`src/rtl/load_store_unit.sv`:
```
// rtl/load_store_unit.sv - byte-serial load/store initiator for an 8-bit req/ack data-memory port
// Splits one load/store into little-endian byte strobes, extends loads, flags misalignment/timeouts.
module load_store_unit #(
    parameter int ACK_TIMEOUT = 16,
    parameter int ADDR_WIDTH  = 32
) (
    input  logic                  clk,
    input  logic                  reset,
    input  logic                  reqValid,
    output logic                  reqReady,
    input  logic                  reqWrite,
    input  logic [1:0]            reqSize,
    input  logic                  reqUnsigned,
    input  logic [ADDR_WIDTH-1:0] reqAddress,
    input  logic [31:0]           reqWriteData,
    output logic                  busy,
    output logic                  respValid,
    output logic [31:0]           respData,
    output logic                  error,
    output logic [1:0]            errorCause,
    output logic [ADDR_WIDTH-1:0] memAddress,
    output logic [7:0]            memWriteData,
    output logic                  memWrite,
    output logic                  memRead,
    input  logic                  memAck,
    input  logic [7:0]            memReadData
);

    typedef enum logic [1:0] {
        S_IDLE,
        S_ACCESS,
        S_DONE
    } state_t;

    localparam logic [1:0] CAUSE_NONE     = 2'b00;
    localparam logic [1:0] CAUSE_MISALIGN = 2'b01;
    localparam logic [1:0] CAUSE_SIZE     = 2'b10;
    localparam logic [1:0] CAUSE_TIMEOUT  = 2'b11;

    state_t                state_q, state_d;
    logic                  write_q, write_d;
    logic [1:0]            size_q, size_d;
    logic                  unsigned_q, unsigned_d;
    logic [ADDR_WIDTH-1:0] addr_q, addr_d;
    logic [31:0]           wdata_q, wdata_d;
    logic [1:0]            idx_q, idx_d;
    logic [31:0]           tmo_q, tmo_d;
    logic [31:0]           rdata_q, rdata_d;
    logic [31:0]           resp_data_q, resp_data_d;
    logic                  err_q, err_d;
    logic [1:0]            cause_q, cause_d;

    logic                  in_access;
    logic [1:0]            last_idx;
    logic [31:0]           load_ext;

    assign in_access = (state_q == S_ACCESS);
    // Index of the final byte: 0, 1 or 3 for byte, half, word.
    assign last_idx  = (size_q == 2'b10) ? 2'd3 : {1'b0, size_q[0]};

    assign reqReady     = (state_q == S_IDLE);
    assign busy         = (state_q != S_IDLE);
    assign respValid    = (state_q == S_DONE);
    assign respData     = resp_data_q;
    assign error        = err_q;
    assign errorCause   = cause_q;
    assign memRead      = in_access && !write_q;
    assign memWrite     = in_access && write_q;
    assign memAddress   = in_access ? (addr_q + {{(ADDR_WIDTH-2){1'b0}}, idx_q}) : '0;
    assign memWriteData = in_access ? wdata_q[{idx_q, 3'b000} +: 8] : 8'h00;

    always_comb begin
        load_ext = rdata_d;
        case (size_q)
            2'b00:   load_ext = {{24{!unsigned_q && rdata_d[7]}}, rdata_d[7:0]};
            2'b01:   load_ext = {{16{!unsigned_q && rdata_d[15]}}, rdata_d[15:0]};
            default: load_ext = rdata_d;
        endcase
    end

    always_comb begin
        state_d     = state_q;
        write_d     = write_q;
        size_d      = size_q;
        unsigned_d  = unsigned_q;
        addr_d      = addr_q;
        wdata_d     = wdata_q;
        idx_d       = idx_q;
        tmo_d       = tmo_q;
        rdata_d     = rdata_q;
        resp_data_d = resp_data_q;
        err_d       = err_q;
        cause_d     = cause_q;

        case (state_q)
            S_IDLE: begin
                if (reqValid) begin
                    write_d    = reqWrite;
                    size_d     = reqSize;
                    unsigned_d = reqUnsigned;
                    addr_d     = reqAddress;
                    wdata_d    = reqWriteData;
                    idx_d      = 2'd0;
                    tmo_d      = 32'd0;
                    rdata_d    = 32'd0;
                    if (reqSize == 2'b11) begin
                        state_d     = S_DONE;
                        err_d       = 1'b1;
                        cause_d     = CAUSE_SIZE;
                        resp_data_d = 32'd0;
                    end else if ((reqSize == 2'b01 && reqAddress[0]) ||
                                 (reqSize == 2'b10 && reqAddress[1:0] != 2'b00)) begin
                        state_d     = S_DONE;
                        err_d       = 1'b1;
                        cause_d     = CAUSE_MISALIGN;
                        resp_data_d = 32'd0;
                    end else begin
                        state_d = S_ACCESS;
                    end
                end
            end
            S_ACCESS: begin
                if (memAck) begin
                    rdata_d[{idx_q, 3'b000} +: 8] = memReadData;
                    idx_d = idx_q + 2'd1;
                    tmo_d = 32'd0;
                    if (idx_q == last_idx) begin
                        state_d     = S_DONE;
                        err_d       = 1'b0;
                        cause_d     = CAUSE_NONE;
                        resp_data_d = write_q ? 32'd0 : load_ext;
                    end
                end else if (ACK_TIMEOUT > 0) begin
                    if (tmo_q == 32'(ACK_TIMEOUT - 1)) begin
                        state_d     = S_DONE;
                        err_d       = 1'b1;
                        cause_d     = CAUSE_TIMEOUT;
                        resp_data_d = 32'd0;
                    end else begin
                        tmo_d = tmo_q + 32'd1;
                    end
                end
            end
            S_DONE: begin
                state_d = S_IDLE;
            end
            default: begin
                state_d = S_IDLE;
            end
        endcase
    end

    always_ff @(posedge clk) begin
        if (reset) begin
            state_q     <= S_IDLE;
            write_q     <= 1'b0;
            size_q      <= 2'b00;
            unsigned_q  <= 1'b0;
            addr_q      <= '0;
            wdata_q     <= 32'd0;
            idx_q       <= 2'd0;
            tmo_q       <= 32'd0;
            rdata_q     <= 32'd0;
            resp_data_q <= 32'd0;
            err_q       <= 1'b0;
            cause_q     <= 2'b00;
        end else begin
            state_q     <= state_d;
            write_q     <= write_d;
            size_q      <= size_d;
            unsigned_q  <= unsigned_d;
            addr_q      <= addr_d;
            wdata_q     <= wdata_d;
            idx_q       <= idx_d;
            tmo_q       <= tmo_d;
            rdata_q     <= rdata_d;
            resp_data_q <= resp_data_d;
            err_q       <= err_d;
            cause_q     <= cause_d;
        end
    end

endmodule

```
`config.mk`:
```
export PLATFORM = asap7
export DESIGN_NAME = load_store_unit
export DESIGN_NICKNAME = d
export VERILOG_FILES = /design/src/rtl/load_store_unit.sv
export SDC_FILE = /design/constraint.sdc
export NUM_CORES = 1
export LEC_CHECK = 0
export BUFFER_PORTS_ARGS = -buffer_cell BUFx4_ASAP7_75t_R
export CELL_PAD_IN_SITES_DETAIL_PLACEMENT = 0
export CELL_PAD_IN_SITES_GLOBAL_PLACEMENT = 1
export CORE_MARGIN = 2
export CORE_UTILIZATION = 40
export CORNER = BC
export DETAILED_ROUTE_END_ITERATION = 8
export GPL_ROUTABILITY_DRIVEN = 0
export GPL_TIMING_DRIVEN = 0
export HOLD_SLACK_MARGIN = 12.0
export PLACE_DENSITY = 0.72
export SLEW_MARGIN = 20
export SYNTH_ARGS = -nofsm -noshare
export SYNTH_HDL_FRONTEND = slang
export SYNTH_SLANG_ARGS = --single-unit
export TNS_END_PERCENT = 1
```
`constraint.sdc`:
```
# times in ps, capacitances in fF
create_clock -name clk -period 460 [get_ports clk]
set_clock_uncertainty 15 [all_clocks]
set_input_delay 46 -clock clk [delete_from_list [all_inputs] [get_ports clk]]
set_output_delay 46 -clock clk [all_outputs]
set_load 1 [all_outputs]
```
# [Yosys cells after proc, flatten, opt, wreduce, memory -nomap -nowiden]
# Index checks and enable logic that the tools add are counted.
# W data, S select, Z words.
[op_classes] addsub=4 muxes=44 n_shift=3 n_bitwise=0 magnitude_cmp=0 div=0 reduce_logical=19 n_mul=0 n_eq_ne=15
[ops] cell="$mux W32" n=13
[ops] cell="$pmux W32 S2" n=4
[ops] cell="$add A32 B1 Y32 const B" n=1
[ops] cell="$add A32 B2 Y32" n=1
[ops] cell="$bwmux W32" n=1
[ops] cell="$eq A32 B4 Y1 const B" n=1
[ops] cell="$shift A8 B7 Y32 const A" n=1
[ops] cell="$shiftx A32 B6 Y8" n=1
[ops] cell="$shiftx A8 B7 Y32" n=1
[ops] cell="$mux W2" n=15
[ops] cell="$pmux W2 S2" n=3
[ops] cell="$reduce_and A3 Y1" n=3
[ops] cell="$eq A2 B2 Y1 const B" n=4
[ops] cell="$mux W8" n=1
[ops] cell="$neg A5 Y7" n=1
[ops] cell="$eq A2 B1 Y1 const B" n=3
[ops] cell="$logic_and A1 B1 Y1" n=6
[ops] cell="$mux W1" n=6
[ops] cell="$ne A3 B2 Y1 const B" n=2
[ops] cell="$reduce_bool A2 Y1" n=3
[ops] cell="$reduce_and A5 Y1" n=1
[ops] cell="$logic_not A2 Y1" n=2
[ops] cell="$ne A2 B2 Y1 const B" n=2
[ops] cell="$ne A3 B1 Y1 const B" n=1
[ops] cell="7 further kinds" n=8
[word_totals] in_bits=80 reg_bits=171 latchBits=0 output_inout_bits=80 memories=0 mem_bits_rw=0 word_cells=97 rom_bits=0

# [Longest topological paths before layout]
# Gate-level depths: netlist of the first run.
[logic_depth] ltp_word=11 ltp_mapped=10

# [Worst setup path after synthesis of the first run]
# OpenSTA, ideal clock, no wires.
[synth_path] path_kind="register -> output" from="reg idx_q[1]" to="out memAddress[31]" setup_slack_ps=102.7 path_stages_with_launch=10 required_ps=399.0 arrival_time_ps=296.3 cell_sequence="DFFHQNx1 > BUFx3 > INVx1 > FAx1 > OR4x1 > OR4x1 > OR2x2 > OR5x1 > OR3x1 > AND3x1"
[synth_via] elab_chain_cells=2
[synth_rtl] item="start, declared" line="46" source="logic [1:0] idx_q, idx_d;"
[synth_rtl] item="start signal, assigned" line="174" source="idx_q <= idx_d;"
[synth_rtl] item="$add A32 B2 Y32" line="69" source="assign memAddress = in_access ? (addr_q + {{(ADDR_WIDTH-2){1'b0}}, idx_q}) : '0;"
[synth_rtl] item="$mux W32" line="69"
[synth_rtl] item="end, declared" line="21" source="output logic [ADDR_WIDTH-1:0] memAddress,"
# No other way between the ends.

# [Worst setup path in the final report of the first run]
[layout_path] from="reg idx_q[0]" to="out memAddress[31]"
# The elaborated chain is that of the path after synthesis.

==> results.ini, run 1 <==
[detailed_routing]
wl_m4_um=255
dr.pass1.iters=4
ant_nets=0
vias_per_cell=7.18
via_count=10523
wire_per_inst_um=2.35
drc=0
initialDrtViolationCount=196
routed-wl-m3_um=1690
wl_m2_um=1370
drt-total-wl_um=3440

[layout]
nNetsFinal=1405
ff_latch_area_um2=49.9
drive_gt1_share_pct=53.4
fillerInstances=1664
n_antenna_cell=0
area_growth_pct=32.1
final_cell_count_no_fill=1465
multi_input_area_um2=64.8

[global_routing]
grt_pass1_vias=9559
grt_pass1_wl_um=5200
grtUsageTotal_pct=8.76
grt_max_degree=17
grt.overflow.total=0

[setup_path]
crit_family=simple AND/OR/NAND/NOR gates
start_kind=flip-flop
path_max_fanout=9
crit_type=reg2out
path_buf_inv=3
cp_data_required_time_ps=399
path_cells=BUFx6f -> OR2x2 -> INVx1 -> FAx1 -> OR4x2 -> OR4x2 -> OR2x2 -> OR5x1 -> OR3x1 -> AND3x1 -> BUFx4
end_kind=primary output
slowest_stage=OR4x2
cp_slowest_stage_delay_ps=43
cp_data_arrival_time_ps=382

[cts]
root_buffer=BUFx4
numClockSinks=171
htreeDepth=4
clk_path_buf_depth=2
clk_latency_ps=65
cts_tree=done
clkTransAtPathRegs_ps=14
numCtsBuffers=17

[synth]
syn_nets=1036
yosysUniqueCellTypes=36
synth-seq-area-share_pct=40.1
yosys_warnings=1
avgSynthCellArea_um2=0.130
synth-main-ff-cell=DFFHQNx1
syn_area_um2=124
ys_ff_latch=171
synthCells=955
synthArstFlopShare_pct=0

[timing]
slew_violations=0
rsz0062_at_grt=no
finalCritPeriodShare_pct=96.4
maxClockFrequency_mhz=2260
post-route-min-period_ps=443
finalHoldViolCount=0
worst_pin_slew_ps=83.7
fin_setup_tns_ps=0
slew_headroom_pct=73.8
setup-violations-final=0

[job]
maxCapViolCount=0

[power_and_ir_drop]
power.leakage_nw=111
p_per_area_nw_per_um2=8680
peakVddDrop_v=0.00340

[floorplan]
start_util_pct=41.0
fp.dieH_um=21.6
chipWidth_um=21.6
core_um2=303
std_cell_rows=64
ioPinCount=160
dieArea_um2=468

[placed_design]
dp.cells=1240
io_buffers=157
dp_hpwl_um=2570

[status]
status=complete, no violations

[hold_path]
hold_path.class=in2reg

-- cell type report --
| class | instances | share of cell area [%] |
|---|---|---|
| Buffer | 78 | 3.84 |
| Clock buffer | 23 | 2.79 |
| Clock inverter | 9 | 0.905 |
| Inverter | 76 | 2.05 |
| Multi-Input combinational cell | 630 | 39.4 |
| Sequential cell | 171 | 30.4 |
| Tap cell | 128 | 2.27 |
| Timing Repair Buffer | 350 | 18.3 |
-- worst register-to-register path, stage by stage (launching register included) --
cell and delay [ps]:
DFFHQNx1 48, OR3x1 25, BUFx2 21, NOR2x1 19, AND5x2 37, OA211x2 23, BUFx6f 16, NOR2x1 24
AO32x1 31, BUFx2 14
-- synth_stat cells (all sizes together), types with 4 or more instances --
cell type | instances | area [µm²]
AND2 | 40 | 3.56
AND3 | 50 | 4.37
AND4 | 10 | 1.02
AND5 | 10 | 1.52
AO21 | 36 | 3.15
AO32 | 30 | 3.79
AOI21 | 20 | 2.33
BUF | 78 | 6.31
DFFHQN | 171 | 49.9
INV | 76 | 3.35
NAND2 | 99 | 8.66
NOR2 | 21 | 1.84
OA21 | 32 | 3.27
OA211 | 101 | 11.8
OAI21 | 45 | 5.25
OAI22 | 4 | 0.583
OR2 | 38 | 3.32
OR3 | 39 | 3.41
OR4 | 27 | 2.77
OR5 | 9 | 1.05
XOR2 | 11 | 1.76
-- power by group --
group | internal, W | total (W) | switching (W) | leakage, nW
logic | 0.000148 | 0.000276 | 0.000127 | 77.9
clock network | 0.000290 | 0.000526 | 0.000236 | 5.00
registers | 0.000598 | 0.000623 | 0.0000253 | 27.9
total | 0.00104 | 0.00143 | 0.000388 | 111
-- per-layer routing --
metal / vias up / share of wire, % / track usage (%)
M7: - / 0 / 0
M6: 0 / 0 / 0
M5: 0 / 3.7 / 2.37
M4: 121 / 7.4 / 2.27
M3: 544 / 49 / 17.7
M2: 5734 / 40 / 20.1
M1: 4124 / - / -
-- logic make-up after synthesis --
family | Yosys count | synth area share, %
and+or+nand+nor | 343 | 25.4
AOI/OAI and AO/OA | 273 | 24.9
DFF | 171 | 40.1
buffers and inverters | 154 | 7.78
xor gates and xnor gates | 12 | 1.55
adders and majority gates | 2 | 0.270
-- path summary, 6_finish.rpt --
path | start | endpoint | depth (start not counted) | slack [ps]
hold / removal | memReadData[2] | rdata_q[10] | 5 | 14
setup reg to reg | tmo_q[0] | respData[2] | 9 | 182
hold reg to reg | respData[7] | respData[7] | 1 | 20
setup / recovery | idx_q[0] | memAddress[31] | 11 | 17
-- registers in the layout, summed over array words and instances, names as in the netlist, 2 cells and up --
name        count
idx_q           2
wdata_q        32
size_q          2
rdata_q        32
tmo_q          32
addr_q         32
errorCause      2
state_q         2
respData       32
-- stage by stage --
step,setup slack (ps),cell area (µm²),total power (W),utilization (%),hold WS (ps)
6_report,16.8,164,0.00143,54.2,13.8
5_1_grt,4.20,164,0.00146,54.2,12.1
3_5_place_dp,47.1,144,0.000879,47.5,20.4
3_3_place_gp,48.7,144,0.000879,47.5,20.5
4_1_cts,6.61,163,0.00143,53.7,12.3
2_1_floorplan,103,124,0.000812,-,19.3
-- timing repair --
item                                   CTS  global route
pin swaps                                1             1
setup buffers                            1             0
endpoints found under the hold margin  106            22
setup endpoints to repair                5             1
hold buffers                           173            19
gates resized for setup                  1             2
-- cells in the final DEF, fill, tap and decap left out, drive strengths merged, types with 20 or more instances in the layout --
cell type and count:
INV 82, OA21 32, OR3 39, DFFHQN 171, OR4 27, AOI21 20
NOR2 21, OR2 38, AND2 40, BUF 451, AO21 36, OAI21 45
NAND2 99, OA211 101, AND3 50, AO32 30
Note: power is estimated with default switching activity, not from simulation.
==> inputs of run 2 (changes only) <==
Settings changed: SETUP_SLACK_MARGIN set to 50.0.
==> run 2 against run 1 <==
Net effect:
- sequential cell count stayed put
- non-clock buffer count is 11 higher
- die area stayed put
- register-to-register slack worse by 6 ps
- final cell count is 0.75% higher
- via count is 0.13% higher
- combinational power hardly changed
- core utilization is 0.33 points higher
- sequential share of layout area is 0.18 points lower
- final area is 0.61% higher
- clock power hardly changed
- first-iteration DRC count is 3.1% lower
==> results.ini, run 2 (synthesis results as in run 1) <==
[detailed_routing]
via_count=10537
wire_per_inst_um=2.34
dr.pass1.iters=4
vias_per_cell=7.14
initialDrtViolationCount=190
ant_nets=0
drt-total-wl_um=3450
drc=0

[global_routing]
grtUsageTotal_pct=8.81
grt_pass1_wl_um=5220
grt_pass1_vias=9594
grt_max_degree=17
grt.overflow.total=0

[timing]
worst_pin_slew_ps=83.6
post-route-min-period_ps=411
setup-violations-final=0
timing.hold.ws_ps=15.5
fin_setup_tns_ps=0
finalCritPeriodShare_pct=89.3
maxClockFrequency_mhz=2430
slew_headroom_pct=73.9
rsz0062_at_grt=yes
finalHoldViolCount=0
slew_violations=0

[placed_design]
io_buffers=157
dp_hpwl_um=2570

[cts]
clk_path_buf_depth=2
root_buffer=BUFx4
htreeDepth=4
numCtsBuffers=17
numClockSinks=171
clkTransAtPathRegs_ps=15
cts_tree=done
clk_latency_ps=66

[setup_path]
start_kind=flip-flop
cp_data_required_time_ps=399
path_max_fanout=10
cp_data_arrival_time_ps=350
crit_type=reg2out
end_kind=primary output

[layout]
area_growth_pct=33.0
layout_common_cells=255 x BUFx2, 171 x DFFHQNx1, 157 x BUFx4, 101 x OA211x2, 99 x NAND2x1
layout_commonest_cell=BUFx2
nNetsFinal=1416
multi_input_area_um2=64.8
ff_latch_area_um2=49.9
fillerInstances=1659
drive_gt1_share_pct=54.1
n_antenna_cell=0

[power_and_ir_drop]
peakVddDrop_v=0.00340
p_per_area_nw_per_um2=8630
power.leakage_nw=112

[floorplan]
start_util_pct=41.0
core_um2=303
dieArea_um2=468
chipWidth_um=21.6
std_cell_rows=64
fp.dieH_um=21.6
ioPinCount=160

[hold_path]
hold_path.class=in2reg

[job]
maxCapViolCount=0

[status]
status=complete, no violations

-- run 2: worst paths after layout --
kind                            cells after the start   startpoint              to  slack (ps)
worst max-delay path                               11     idx_q[1]  memAddress[29]          49
worst min-delay path                                4  reqUnsigned      unsigned_q          15
worst max register to register                     10     idx_q[0]    respData[26]         176
worst min register to register                      1  respData[7]     respData[7]          20
-- run 2: layout make-up --
type / count / area share, %
Buffer: 78 / 3.82
Clock buffer: 23 / 2.77
Clock inverter: 9 / 0.900
Inverter: 76 / 2.06
Multi-Input combinational cell: 630 / 39.2
Sequential cell: 171 / 30.2
Tap cell: 128 / 2.26
Timing Repair Buffer: 361 / 18.8
-- run 2: power by group --
part / switching, W / total, W / internal [W] / leakage [nW]
sequential: 0.0000253 / 0.000623 / 0.000598 / 27.9
combinational: 0.000127 / 0.000277 / 0.000149 / 79.5
clock: 0.000236 / 0.000526 / 0.000290 / 5.00
-- run 2: stage by stage --
| step | setup slack [ps] | std cells | power (W) | cell area [µm²] | util, % |
|---|---|---|---|---|---|
| floorplan | 103 | 955 | 0.000812 | 124 | - |
| global route | 39.5 | 1476 | 0.00146 | 165 | 54.5 |
| detailed placement | 47.1 | 1240 | 0.000879 | 144 | 47.5 |
| finish | 49.2 | 1476 | 0.00143 | 165 | 54.5 |
| CTS | 51.1 | 1454 | 0.00143 | 164 | 54.0 |
| global placement | 48.7 | 1240 | 0.000879 | 144 | 47.5 |
-- run 2: what timing repair did --
| item | CTS | global route |
|---|---|---|
| hold buffers | 173 | 22 |
| pin swaps | 7 | 0 |
| setup buffers | 9 | 0 |
| hold endpoints to repair | 106 | 27 |
| gates resized for setup | 8 | 1 |
| endpoints found under the setup margin | 19 | 10 |
| gates cloned | 0 | 0 |
-- run 2: per-layer routing --
layer  track usage (%)  vias up  wire, µm
M1                   -     4146         -
M2                20.1     5712      1370
M3                17.9      552      1690
M4                2.26      125       254
M5                2.46        2       129
M6                   0        0         0
M7                   0        -         0
-- run 2: critical path: stages (launching register included) --
cell and delay [ps]:
DFFHQNx1 35, BUFx3 22, INVx3 17, FAx1 22, OR4x2 36, OR4x2 35, OR2x2 20, BUFx3 14
OR3x2 29, OAI21x1 11, AND3x1 21, BUFx4 19
==> inputs of run 3 (changes only) <==
Clock period 460 ps to 515 ps, I/O delays scaled along.
==> run 3 against run 2 <==
Net effect:
- combinational power is 14% lower
- sequential cell count did not move
- clock power decreased by 11%
- critical endpoint is now memAddress[31]
- critical path type unchanged
- worst setup slack improved by 17 ps
- sequential share of layout area rose by 0.69 points
- sequential power down 11%
- worst hold slack got worse by 0.29 ps
- final cell count down 3.3%
- core utilization down 1.2 points
==> results.ini, run 3 (synthesis results as in run 1) <==
[status]
status=complete, no violations

[floorplan]
start_util_pct=41.0
core_um2=303
std_cell_rows=64
dieArea_um2=468
ioPinCount=160
fp.dieH_um=21.6
chipWidth_um=21.6

[cts]
clk_path_buf_depth=2
numClockSinks=171
cts_tree=done
numCtsBuffers=17
clkTransAtPathRegs_ps=14
root_buffer=BUFx4
htreeDepth=4
clk_latency_ps=66

[power_and_ir_drop]
p_per_area_nw_per_um2=7830
power.leakage_nw=109
peakVddDrop_v=0.00304

[setup_path]
cp_data_arrival_time_ps=382
start_kind=flip-flop
end_kind=primary output
path_max_fanout=9
crit_type=reg2out
cp_data_required_time_ps=449

[timing]
finalHoldViolCount=0
layout_setup_ws_ps=66.1
slew_headroom_pct=74.0
fin_setup_tns_ps=0
slew_violations=0
setup-violations-final=0
post-route-min-period_ps=449
worst_pin_slew_ps=83.3
rsz0062_at_grt=no
maxClockFrequency_mhz=2230
finalCritPeriodShare_pct=87.2

[layout]
fillerInstances=1671
drive_gt1_share_pct=52.1
layout_commonest_cell=BUFx2
final_util_pct=53.3
n_antenna_cell=0
nNetsFinal=1368
area_growth_pct=30.0
layout_common_cells=215 x BUFx2, 171 x DFFHQNx1, 158 x BUFx4, 101 x OA211x2, 99 x NAND2x1

[detailed_routing]
dr.pass1.iters=4
initialDrtViolationCount=219
via_count=10313
drc=0
vias_per_cell=7.22
drt-total-wl_um=3400
wire_per_inst_um=2.38
ant_nets=0

[job]
maxCapViolCount=0

[global_routing]
grt_pass1_wl_um=5150
grt_max_degree=17
grt_pass1_vias=9429
grt.overflow.total=0
grtUsageTotal_pct=8.68

[placed_design]
dp_hpwl_um=2570
dp_worst_setup_slack_ps=96.6
io_buffers=157

[hold_path]
hold_path.class=in2reg

-- run 3: what timing repair did --
action	in CTS	in global routing
pin swaps	1	1
setup endpoints to repair	5	1
resized for setup	1	2
endpoints found under the hold margin	98	4
hold buffers	151	4
setup buffers	1	0
-- run 3: report_power, final --
part	internal [W]	total, W	switching (W)
logic	0.000126	0.000238	0.000112
clock network	0.000259	0.000470	0.000210
registers	0.000534	0.000557	0.0000226
-- run 3: area by class of cell --
cell class	count	area [µm²]	share of cell area, %
multi-input combinational	630	64.8	40.1
sequential	171	49.9	30.9
timing repair buffer	313	27.4	17.0
buffer	78	6.31	3.91
clock buffer	23	4.58	2.83
tap	128	3.73	2.31
inverter	76	3.37	2.08
clock inverter	9	1.49	0.921
-- run 3: stage by stage --
stage	std cells	area (µm²)	hold slack (ps)	power, W
2_1_floorplan	955	124	19.3	0.000725
3_3_place_gp	1240	144	20.5	0.000785
3_5_place_dp	1240	144	20.4	0.000785
4_1_cts	1424	161	12.2	0.00127
5_1_grt	1428	162	13.0	0.00130
6_report	1428	162	15.2	0.00126
-- run 3: worst max-delay path: stages (launching register included) --
cell,delay (ps)
DFFHQNx1,38
BUFx6f,18
OR2x2,19
INVx1,11
FAx1,21
OR4x2,44
OR4x2,40
OR2x2,24
OR5x1,41
OR3x1,24
AND3x1,15
BUFx4,19
-- run 3: worst paths after layout --
kind	from	to	slack, ps	cells after the start
max	idx_q[0]	memAddress[31]	66	11
min	memReadData[4]	rdata_q[4]	15	4
max reg2reg	state_q[0]	respData[26]	243	9
min reg2reg	respData[7]	respData[7]	20	1
-- run 3: routing by layer --
| layer | up-vias | global-route usage [%] | wire [µm] | share of wire (%) |
|---|---|---|---|---|
| M3 | 514 | 17.5 | 1660 | 49 |
| M6 | 0 | 0 | 0 | 0 |
| M1 | 4050 | - | - | - |
| M2 | 5629 | 19.9 | 1370 | 40 |
| M5 | 0 | 2.37 | 124 | 3.7 |
| M7 | - | 0 | 0 | 0 |
| M4 | 120 | 2.27 | 247 | 7.3 |
